--- src/rtl/iq_dsp_pkg.sv ---
// iq_dsp_pkg: widths and sideband select shared by the TX
// up-mixer and the RX down-mixer.
package iq_dsp_pkg;

    localparam int IQ_W  = 16;
    localparam int LO_W  = 12;
    localparam int OUT_W = 12;
    localparam int SUM_W = IQ_W + LO_W + 1;

    typedef enum logic {
        SB_USB = 1'b0,
        SB_LSB = 1'b1
    } sb_e;

endpackage

--- src/rtl/iq_upmix_round_sat.sv ---
// round_sat: drops SHIFT LSBs with round-half-away-from-zero,
// then clips to a signed OUT_W result. Purely combinational.
module round_sat #(
    parameter int IN_W  = 29,
    parameter int SHIFT = 15,
    parameter int OUT_W = 12
) (
    input  logic [IN_W-1:0]  din,
    output logic [OUT_W-1:0] val,
    output logic             sat
);

    localparam int RW = IN_W - SHIFT + 1;

    localparam logic signed [RW-1:0] MAX_R =
        RW'((1 << (OUT_W - 1)) - 1);
    localparam logic signed [RW-1:0] MIN_R = ~MAX_R;

    localparam logic [OUT_W-1:0] MAX_O =
        {1'b0, {(OUT_W-1){1'b1}}};
    localparam logic [OUT_W-1:0] MIN_O =
        {1'b1, {(OUT_W-1){1'b0}}};

    logic                 neg;
    logic                 half;
    logic                 rest;
    logic                 c;
    logic signed [RW-1:0] r;

    assign neg  = din[IN_W-1];
    assign half = din[SHIFT-1];
    assign rest = |din[SHIFT-2:0];

    // Negative exact ties must round down (away from zero).
    assign c = neg ? (half & rest) : half;

    assign r = {neg, din[IN_W-1:SHIFT]} + RW'(c);

    // Clip to the output range, flagging any clip.
    always_comb begin
        val = r[OUT_W-1:0];
        sat = 1'b0;
        unique case (1'b1)
            (r > MAX_R): begin
                val = MAX_O;
                sat = 1'b1;
            end
            (r < MIN_R): begin
                val = MIN_O;
                sat = 1'b1;
            end
            default: begin
                val = r[OUT_W-1:0];
                sat = 1'b0;
            end
        endcase
    end

endmodule

--- src/rtl/iq_upmix.sv ---
// iq_upmix: TX quadrature up-mixer, dout = I*cos -/+ Q*sin.
// Optional sat event counter: IQ_UPMIX_SAT_CNT_EN.
module iq_upmix #(
    parameter int IQ_W  = iq_dsp_pkg::IQ_W,
    parameter int LO_W  = iq_dsp_pkg::LO_W,
    parameter int OUT_W = iq_dsp_pkg::OUT_W,
    parameter int SHIFT = 15
) (
    input  logic             clk,
    input  logic             rst,
    input  logic             in_valid,
    output logic             in_ready,
    input  logic [IQ_W-1:0]  i_in,
    input  logic [IQ_W-1:0]  q_in,
    input  logic [LO_W-1:0]  cos_in,
    input  logic [LO_W-1:0]  sin_in,
    input  logic             sb_sel,
    output logic             out_valid,
    input  logic             out_ready,
    output logic [OUT_W-1:0] dout,
    output logic             sat,
    output logic [15:0]      sat_cnt,
    input  logic             sat_clr
);

    import iq_dsp_pkg::*;

    localparam int PW = IQ_W + LO_W;
    localparam int SW = PW + 1;

    logic                 stall;
    logic                 v1;
    logic                 v2;
    sb_e                  sb1;
    logic signed [PW-1:0] pi;
    logic signed [PW-1:0] pq;
    logic signed [SW-1:0] s;
    logic [OUT_W-1:0]     rs_val;
    logic                 rs_sat;

    assign stall    = out_valid & ~out_ready;
    assign in_ready = ~stall;

    // Stage 1: full-precision products and sideband select.
    always_ff @(posedge clk) begin
        if (rst) begin
            v1  <= 1'b0;
            sb1 <= SB_USB;
            pi  <= '0;
            pq  <= '0;
        end else if (!stall) begin
            v1 <= in_valid;
            if (in_valid) begin
                sb1 <= sb_e'(sb_sel);
                pi  <= PW'($signed(i_in))
                     * PW'($signed(cos_in));
                pq  <= PW'($signed(q_in))
                     * PW'($signed(sin_in));
            end
        end
    end

    // Stage 2: sideband sum, one guard bit so it never overflows.
    always_ff @(posedge clk) begin
        if (rst) begin
            v2 <= 1'b0;
            s  <= '0;
        end else if (!stall) begin
            v2 <= v1;
            if (v1) begin
                if (sb1 == SB_LSB)
                    s <= SW'(pi) + SW'(pq);
                else
                    s <= SW'(pi) - SW'(pq);
            end
        end
    end

    round_sat #(
        .IN_W  (SW),
        .SHIFT (SHIFT),
        .OUT_W (OUT_W)
    ) u_round_sat (
        .din (s),
        .val (rs_val),
        .sat (rs_sat)
    );

    // Stage 3: output register; dout/sat hold across bubbles.
    always_ff @(posedge clk) begin
        if (rst) begin
            out_valid <= 1'b0;
            dout      <= '0;
            sat       <= 1'b0;
        end else if (!stall) begin
            out_valid <= v2;
            if (v2) begin
                dout <= rs_val;
                sat  <= rs_sat;
            end
        end
    end

`ifdef IQ_UPMIX_SAT_CNT_EN
    // Count clipped output transfers; clear wins, no wrap.
    always_ff @(posedge clk) begin
        if (rst)
            sat_cnt <= '0;
        else if (sat_clr)
            sat_cnt <= '0;
        else if (out_valid && out_ready && sat
                 && sat_cnt != 16'hFFFF)
            sat_cnt <= sat_cnt + 16'd1;
    end
`else
    logic unused_sat_clr;

    assign unused_sat_clr = sat_clr;
    assign sat_cnt        = '0;
`endif

endmodule

--- config.mk ---
export PLATFORM = ihp-sg13g2
export DESIGN_NAME = iq_upmix
export DESIGN_NICKNAME = d
export VERILOG_FILES = /design/src/rtl/iq_dsp_pkg.sv /design/src/rtl/iq_upmix_round_sat.sv /design/src/rtl/iq_upmix.sv
export SDC_FILE = /design/constraint.sdc
export NUM_CORES = 1
export LEC_CHECK = 0
export BUFFER_PORTS_ARGS = -buffer_cell sg13g2_buf_4
export CAP_MARGIN = 20
export CORE_UTILIZATION = 50
export CTS_CLUSTER_SIZE = 5
export DETAILED_ROUTE_END_ITERATION = 10
export HOLD_SLACK_MARGIN = 0.05
export PLACE_DENSITY = 0.67
export REMOVE_ABC_BUFFERS = 1
export SYNTH_ARGS = -nofsm -noshare
export SYNTH_HDL_FRONTEND = slang
export SYNTH_SLANG_ARGS = --single-unit
export TNS_END_PERCENT = 100
--- constraint.sdc ---
create_clock -name clk -period 10.6 [get_ports clk]
set_clock_uncertainty 0.2 [all_clocks]
set_input_delay 1.59 -clock clk [delete_from_list [all_inputs] [get_ports clk]]
set_output_delay 1.59 -clock clk [all_outputs]
set_load 0.02 [all_outputs]
==> impl_metrics.ini, run 1 <==
[die]
n_tap_cell = 0
dieHeight_um = 335.3
initial_core_util_pct = 50.34
die_w_um = 335.3
ios = 93
num_rows = 79
dieArea_um2 = 112400
coreArea_um2 = 89590

[finish]
diodes = 0
layout-drive-gt1-share_pct = 3.242
fin_nets = 4125
area_delta_synth_final_pct = -0.3260

[yosys]
ys_top_cells_by_count = nand2_1 (636), xnor2_1 (628), nor2_1 (375)
synthFlopType = dfrbpq_1
yosys.area.top_type = xnor2_1
synth_compound_area_share_pct = 18.76
seq_area_frac_synth_pct = 11.08
synth_comb_area_leader = simple AND/OR/NAND/NOR gates
synth_top_area_share_pct = 20.22
synth_area_um2 = 45100
yosysMostFrequentCell = nand2_1
synthCells = 4050
synthXorXnorAreaFrac_pct = 26.07
syn_avg_cell_area_um2 = 11.13
synth.distinct_cells = 40
synth-seq-cells = 102
synth_area_leaders = xnor2_1 (20%), dfrbpq_1 (11%), nand2_1 (10%)
yosys.area_share.simple_pct = 31.72
synth.area.mux_share_pct = 0.9657
yosysWarnings = 1

[pwr]
p_per_area_nw_per_um2 = 95.01
combPwrFrac_pct = 75.0
total_power_mw = 4.270
switchingPower_mw = 1.990
power_leakage_nw = 2919
p_clk_share_pct = 8.3
vdd_drop_max_uv = 4786
switching_share_pct = 46.60
intPower_mw = 2.278
pwr-share-seq_pct = 16.8

[sta]
final-hold-violation-count = 0
fmaxAchievable_ghz = 0.1657
min_period_over_period_pct = 56.94
fin_setup_tns_ns = 0
rsz0062_at_grt = false
final-setup-viol-count = 0
max_slew_margin_pct = 78.02
period_needed_ns = 6.036
drv_fanout = 1
worst_pin_slew_ns = 0.5510
slew_violations = 0

[setup_path]
crit_type = input port to register
cp.required_ns = 10.49
end_kind = register
r2r_setup_slack_ns = 6.01
worstPathMaxFanout = 8
reg2reg_from = pq[1]$_SDFFE_PP0P_
cp.arrival_ns = 5.93
r2r-end = s[28]$_SDFFE_PP0P_
start_kind = input port
r2r_cells = 25

[cts]
cts_inserted_buffers = 17
root_buffer = buf_16
htreeDepth = 4
cts_setup_buffers = 0
postCtsHoldBufs = 0
cts_sinks = 102
cts.clk_slew.worst_paths_ns = 0.03
cts_resized = 0
worstSkewPairLatency_ns = 0.22
cts_buffer_depth = 2
tritoncts = done

[route]
drc = 0
vias = 23920
drt_iter0_markers = 1143
avgViaCountPerCell = 5.875
routed_wl_um = 80890
drt_first_pass_iters = 5
ant_nets = 0
wl_per_cell_um = 19.87

[global_route]
grt_pass1_vias = 23250
grt_max_degree = 17
grt_pass1_wl_um = 132900
grt_usage_pct = 9.226
overflow = 0
antenna_found_initial = 0

[min_path]
hold_depth = 2
hp-start = v2$_SDFFE_PP0N_
hold_class = register to register
min_to = v2$_SDFFE_PP0N_

[placement]
finalWeightedCongestion = 0.4960
io_buffer_count = 75
dp_hpwl_um = 68360

[run_status]
violations = max-fanout violations
status = finished with violations

[flow_run]
max-cap-violations = 0
-- routing by layer --
layer	routed length, um	share of wire (%)	GRT usage, %
Metal5	0	0	0
Metal4	1880	2.3	0.1430
Metal3	36270	45	15.40
Metal2	42740	53	21.93
-- layout make-up --
cell class	count	area, um2
Tie cell	118	856.4
Inverter	122	669.5
Sequential cell	102	4997
Clock inverter	10	54.43
Fill cell	5757	44640
Clock buffer	17	771.1
Multi-Input combinational cell	3413	34960
Timing Repair Buffer	289	2642
-- registers in the layout, indices dropped and copies added, names as in the netlist --
| name | count |
|---|---|
| sat | 1 |
| v2 | 1 |
| out_valid | 1 |
| pi | 28 |
| v1 | 1 |
| sb1 | 1 |
| pq | 28 |
| dout | 12 |
| s | 29 |
-- critical path, stage by stage --
cell and delay [ns]:
buf_4 0.08, buf_1 0.15, buf_1 0.21, nand2_1 0.13, o21ai_1 0.18, xnor2_1 0.13, xnor2_1 0.17, xnor2_1 0.17
xor2_1 0.21, nor4_1 0.09, nor4_1 0.20, nand3_1 0.15, xor2_1 0.13, nor2_1 0.13, a21oi_1 0.08, a22oi_1 0.10
nand4_1 0.28, a221oi_1 0.24, o21ai_1 0.15, o21ai_1 0.26, a21o_1 0.19, a221oi_1 0.13, o21ai_1 0.13, a21oi_1 0.08
a21o_1 0.12, nor4_1 0.30, a21o_1 0.14
-- metrics by stage --
stage / utilization (%) / std cells / instance area (um2) / hold WS (ns) / setup slack, ns
after global routing: 50.17 / 4071 / 44950 / 0.1154 / 4.052
final: 50.17 / 4071 / 44950 / 0.09325 / 4.564
after global placement: 49.25 / 4044 / 44120 / 0.08302 / 4.347
after CTS: 50.17 / 4071 / 44950 / 0.09608 / 4.530
after detailed placement: 49.25 / 4044 / 44120 / 0.08880 / 4.297
after floorplan: - / 3755 / 41480 / 0.06639 / 5.549
-- cells in the final DEF (no fill, tap or decap), drive strengths merged, types with 19 or more instances in the layout --
cell,instances
or3,20
a22oi,73
nor3,66
dfrbpq,102
and3,22
inv,132
or2,103
nand2,647
tiehi,102
a21oi,313
and2,130
nor4,21
o21ai,368
nand4,59
nor2b,68
a21o,62
nand3,57
nand3b,19
buf,306
xnor2,628
nor2,379
a221oi,43
mux2,24
nand2b,115
xor2,182
-- power by group through the flow --
stage / clock [mW] / combinational [mW] / sequential [mW]
final: 0.353 / 3.20 / 0.716
after global routing: 0.372 / 3.61 / 0.725
after CTS: 0.357 / 3.21 / 0.718
after detailed placement: 0 / 3.20 / 0.722
after global placement: 0 / 3.15 / 0.721
after floorplan: 0 / 2.63 / 0.701
-- cells by family after synthesis --
kind of cell,after synthesis
AOI/OAI and AO/OA,859
buffers and inverters,533
DFF,102
other,2
and+or+nand+nor,1720
muxes,24
xor gates and xnor gates,810
-- worst max-delay path by stage --
stage                           from             endpoint  slack (ns)  cells past startpoint
after detailed placement   cos_in[6]  pi[26]$_SDFFE_PP0P_        4.30                     26
after floorplan           cos_in[11]  pi[26]$_SDFFE_PP0P_        5.55                     24
after CTS                  cos_in[6]  pi[26]$_SDFFE_PP0P_        4.53                     26
after global routing       cos_in[6]  pi[26]$_SDFFE_PP0P_        4.05                     27
after global placement     cos_in[6]  pi[26]$_SDFFE_PP0P_        4.35                     26
final                      cos_in[6]  pi[26]$_SDFFE_PP0P_        4.56                     27
Note: power is estimated with default switching activity, not from simulation.
==> run 2, diff against run 1 <==
- ABC_AREA: unset -> 1
- PLACE_DENSITY: 0.67 -> 0.7
- clock period: 10.6 -> 4.85 ns (I/O delays scaled with it)
==> run 2 against run 1 <==
  * The flow still finishes with violations (max-fanout violations)
  * Power rose by 130%
  * Combinational power rose by 130%
  * Worst hold slack improved by 0.0065 ns
  * Synthesized area fell by 14%
  * Critical endpoint unchanged
  * Final area fell by 11%
  * Setup slack got worse by 3.9 ns
  * Sequential share of layout area rose by 1.4 points
==> impl_metrics.ini, run 2 <==
[finish]
largest_reg_flops = 29
layout-drive-gt1-share_pct = 5.366
register_area_um2 = 4997
area_delta_synth_final_pct = 3.657
instances_no_fill = 3690
fin_nets = 3744
largestRegisters = s: 29 flops, pi: 28 flops, pq: 28 flops
layout_commonest_cell = nand2_1
layout_common_cells = nand2_1 (643), xnor2_1 (450), inv_1 (354), xor2_1 (322), a21oi_1 (302)
final_cell_area_um2 = 40070
n_fill_cell = 4832
final_core_util_pct = 52.34
regMostFlops = s
diodes = 0
multi_input_area_um2 = 29340

[yosys]
synth_compound_area_share_pct = 15.79
synthFlopType = dfrbpq_1
ys_top_cells_by_count = nand2_1 (643), xnor2_1 (450), inv_1 (344)
synthXorXnorAreaFrac_pct = 28.99
syn_avg_cell_area_um2 = 10.99
yosysWarnings = 1
yosysMostFrequentCell = nand2_1
synth-seq-cells = 102
yosys.area.top_type = xnor2_1
synthCells = 3517
synth_comb_area_leader = simple AND/OR/NAND/NOR gates
synth.distinct_cells = 36
synth.area.mux_share_pct = 0
yosys.area_share.simple_pct = 31.11
synth_area_um2 = 38650
synth_area_leaders = xnor2_1 (17%), dfrbpq_1 (13%), xor2_1 (12%)
synth_top_area_share_pct = 16.90
seq_area_frac_synth_pct = 12.93

[run_status]
violations = max-fanout violations
status = finished with violations

[setup_path]
r2r-end = s[28]$_SDFFE_PP0P_
cp.arrival_ns = 4.12
crit_slowest_cell = xnor2_1
cp.required_ns = 4.74
end_kind = register
critPathMaxStageDelay_ns = 0.19
start_kind = input port
r2r_setup_slack_ns = 1.27
cp_common_cell = nand2_2
worstPathMaxFanout = 8
reg2reg_from = pq[0]$_SDFFE_PP0P_
crit_type = input port to register
r2r_cells = 42
critPathCapture = pi[26]$_SDFFE_PP0P_
cp-startpoint = i_in[3]

[route]
ant_nets = 0
drt_first_pass_iters = 4
drt_iter0_markers = 574
wl_metal2_um = 34210
drc = 0
wl_per_cell_um = 17.28
metal4_length_um = 644
dr_wl_metal3_um = 28910
routed_wl_um = 63760
vias = 19540
avgViaCountPerCell = 5.295

[cts]
cts_buffer_depth = 2
tritoncts = done
root_buffer = buf_16
cts_resized = 0
cts_inserted_buffers = 17
postCtsHoldBufs = 0
htreeDepth = 4
cts_sinks = 102
cts_setup_buffers = 0
worstSkewPairLatency_ns = 0.22
cts.clk_slew.worst_paths_ns = 0.03

[sta]
fmaxAchievable_ghz = 0.2362
final-setup-viol-count = 0
rsz0062_at_grt = false
max_slew_margin_pct = 85.63
drv_fanout = 1
fin_setup_tns_ns = 0
final-hold-violation-count = 0
period_needed_ns = 4.233
worst_pin_slew_ns = 0.3603
min_period_over_period_pct = 87.28
slew_violations = 0

[die]
dieArea_um2 = 98000
ios = 93
num_rows = 73
coreArea_um2 = 76560
initial_core_util_pct = 50.49
die_w_um = 313.0
n_tap_cell = 0
dieHeight_um = 313.0

[pwr]
power_leakage_nw = 2415
p_per_area_nw_per_um2 = 244.7
total_power_mw = 9.804
vdd_drop_max_uv = 22450

[global_route]
grt_usage_pct = 8.543
antenna_found_initial = 0
overflow = 0
grt_max_degree = 17
grt_pass1_wl_um = 107100
grt_pass1_vias = 19710

[placement]
placed_cell_area_um2 = 39240
finalWeightedCongestion = 0.4717
placed_cells = 3663
io_buffer_count = 75
dp_hpwl_um = 55660

[flow_run]
max-cap-violations = 0

[min_path]
hold_class = register to register
run 2: cell types whose count changed in the layout (fill, tap and decap cells not counted), sizes merged, moves of 37 or more:
cell,change
nand4,-56
nand2,+56
o21ai,-169
nor3,-37
buf,-77
inv,+232
nor2,-101
a221oi,-43
nor2b,+40
xnor2,-178
or2,-73
xor2,+140
a22oi,-47
run 2: per-stage QoR:
step                hold slack, ns  setup WS (ns)
global route                0.1212         0.1010
floorplan                  0.07658          1.058
CTS                         0.1024         0.6179
finish                     0.09975         0.6170
global placement           0.08953         0.4376
detailed placement         0.09391         0.3767
run 2: how the worst min path moves through the flow:
stage	cells past startpoint	startpoint	endpoint
CTS	2	v2$_SDFFE_PP0N_	v2$_SDFFE_PP0N_
global route	2	v2$_SDFFE_PP0N_	v2$_SDFFE_PP0N_
detailed placement	2	v2$_SDFFE_PP0N_	v2$_SDFFE_PP0N_
floorplan	2	v2$_SDFFE_PP0N_	v2$_SDFFE_PP0N_
global placement	2	v2$_SDFFE_PP0N_	v2$_SDFFE_PP0N_
finish	2	v2$_SDFFE_PP0N_	v2$_SDFFE_PP0N_
run 2: cells by family after synthesis:
kind of cell | after synthesis
compound gates | 627
flops | 102
other cells | 2
xor+xnor | 772
simple gates | 1478
buf+inv | 536
run 2: critical path, delay by kind of cell:
family                    cells  cell delay [ns]
xor gates and xnor gates      7             0.99
and+or+nand+nor              21             1.72
AOI/OAI and AO/OA             3             0.35
buffers and inverters         3             0.32
run 2: metal layers:
metal	up-vias	part of all wire (%)	GRT usage (%)
Metal1	11200	-	-
Metal2	8203	54	20.01
Metal3	139	45	14.63
Metal4	0	1.0	0
Metal5	-	0	0
run 2: power by group:
group          switching [mW]  internal, mW  total [mW]
Clock                   0.254         0.512       0.768
Combinational            4.10          3.40        7.51
Sequential              0.112          1.42        1.53
run 2: cell type report:
cell class                 count  area share [%]
tie                          118           2.137
timing repair buffer         212           5.208
sequential                   102           12.47
clock buffer                  17           1.925
multi-input combinational   2877           73.21
inverter                     354           4.909
clock inverter                10          0.1359
==> run 3, diff against run 2 <==
- REMOVE_ABC_BUFFERS: 1 -> unset
==> run 3 against run 2 <==
  * The run still ends with max-fanout violations unresolved
  * Non-clock buffer count rose by 1
  * Final area barely moved
  * Worst hold slack improved by 0.0013 ns
  * Largest cell class unchanged
  * Combinational power barely moved
==> impl_metrics.ini, run 3 (synthesized netlist as in run 2, its figures left out) <==
[run_status]
status = finished with violations
violations = max-fanout violations

[die]
ios = 93
num_rows = 73
dieHeight_um = 313.0
coreArea_um2 = 76560
n_tap_cell = 0
dieArea_um2 = 98000
die_w_um = 313.0
initial_core_util_pct = 50.49

[global_route]
antenna_found_initial = 0
overflow = 0
grt_max_degree = 17
grt_usage_pct = 8.453
grt_pass1_vias = 19710
grt_pass1_wl_um = 106100

[pwr]
combPwrFrac_pct = 76.7
pwr-share-seq_pct = 15.5
p_clk_share_pct = 7.8
p_per_area_nw_per_um2 = 245.0
power_leakage_nw = 2422
switching_share_pct = 45.68
vdd_drop_max_uv = 20170
switchingPower_mw = 4.486
intPower_mw = 5.332

[cts]
cts_setup_buffers = 0
cts_inserted_buffers = 17
htreeDepth = 4
tritoncts = done
cts_resized = 0
cts.clk_slew.worst_paths_ns = 0.03
worstSkewPairLatency_ns = 0.22
root_buffer = buf_16
cts_buffer_depth = 2
postCtsHoldBufs = 0
cts_sinks = 102

[min_path]
hold_class = register to register
hold_depth = 2

[placement]
io_buffer_count = 75
placed_cells = 3664
finalWeightedCongestion = 0.4730
dp_hpwl_um = 55180

[setup_path]
cp.arrival_ns = 4.18
end_kind = register
cp_common_cell = nand2_2
worstPathMaxFanout = 8
crit_slowest_cell = buf_1
critPathMaxStageDelay_ns = 0.19
cp.required_ns = 4.74
crit_type = input port to register
r2r_cells = 42
start_kind = input port

[route]
dr_wl_metal3_um = 29260
drt_first_pass_iters = 4
drc = 0
wl_metal2_um = 33150
routed_wl_um = 63200
avgViaCountPerCell = 5.277
drt_iter0_markers = 656
ant_nets = 0
metal4_length_um = 763
wl_per_cell_um = 17.12
vias = 19480

[finish]
largestRegisters = s: 29 flops, pi: 28 flops, pq: 28 flops
layout_common_cells = nand2_1 (643), xnor2_1 (450), inv_1 (354), xor2_1 (322), a21oi_1 (302)
instances_no_fill = 3691
largest_reg_flops = 29
diodes = 0
layout-drive-gt1-share_pct = 5.473
regMostFlops = s
layout_commonest_cell = nand2_1
fin_nets = 3745
area_delta_synth_final_pct = 3.708

[sta]
final-setup-viol-count = 0
worst_pin_slew_ns = 0.3648
period_needed_ns = 4.282
slew_violations = 0
fin_setup_tns_ns = 0
max_slew_margin_pct = 85.45
final-hold-violation-count = 0
fmaxAchievable_ghz = 0.2335
drv_fanout = 1
rsz0062_at_grt = false
min_period_over_period_pct = 88.30

[flow_run]
max-cap-violations = 0
run 3: cell types whose count changed in the layout (fill, tap and decap cells not counted):
cell / delta
buf_1: -3
buf_4: +1
buf_2: +3
run 3: cell type report:
| class | count | area [um2] |
|---|---|---|
| inverter | 354 | 1967 |
| fill | 4799 | 36470 |
| timing repair buffer | 213 | 2107 |
| clock buffer | 17 | 771.1 |
| tie | 118 | 856.4 |
| sequential | 102 | 4997 |
| multi-input combinational | 2877 | 29340 |
| clock inverter | 10 | 54.43 |
run 3: worst max-delay path: cells and delay by family:
family	cells	cell delay [ns]
and+or+nand+nor	24	1.91
xor gates and xnor gates	8	1.14
buffers and inverters	2	0.28
AOI/OAI and AO/OA	1	0.09
run 3: through the flow:
stage | utilization (%) | worst slack (ns) | hold WS [ns] | cell area (um2) | total power [mW]
6_report | 52.36 | 0.5677 | 0.1010 | 40090 | 9.820
5_1_grt | 52.36 | 0.1296 | 0.1379 | 40090 | 10.86
4_1_cts | 52.36 | 0.5899 | 0.1072 | 40090 | 9.886
2_1_floorplan | - | 1.001 | 0.08222 | 39500 | 8.002
3_3_place_gp | 51.28 | 0.4584 | 0.08987 | 39260 | 8.969
3_5_place_dp | 51.28 | 0.3630 | 0.09866 | 39260 | 9.096
run 3: final timing paths:
path,slack (ns),end,from
hold / removal,0.10,v2$_SDFFE_PP0N_,v2$_SDFFE_PP0N_
setup / recovery,0.57,pi[27]$_SDFFE_PP0P_,i_in[4]
hold reg to reg,0.10,v2$_SDFFE_PP0N_,v2$_SDFFE_PP0N_
setup reg to reg,1.29,s[28]$_SDFFE_PP0P_,pq[0]$_SDFFE_PP0P_
run 3: layer usage:
metal | global-route usage, % | share of wire (%) | vias up
Metal1 | - | - | 11190
Metal2 | 19.29 | 52 | 8148
Metal3 | 14.84 | 46 | 132
Metal4 | 0.04764 | 1.2 | 5
Metal5 | 0 | 0.033 | -
run 3: power groups by stage:
stage          combinational [mW]  clock [mW]  sequential [mW]
2_1_floorplan                6.51           0             1.49
3_3_place_gp                 7.43           0             1.54
3_5_place_dp                 7.56           0             1.54
4_1_cts                      7.58       0.777             1.53
5_1_grt                      8.50       0.807             1.54
6_report                     7.53       0.762             1.53
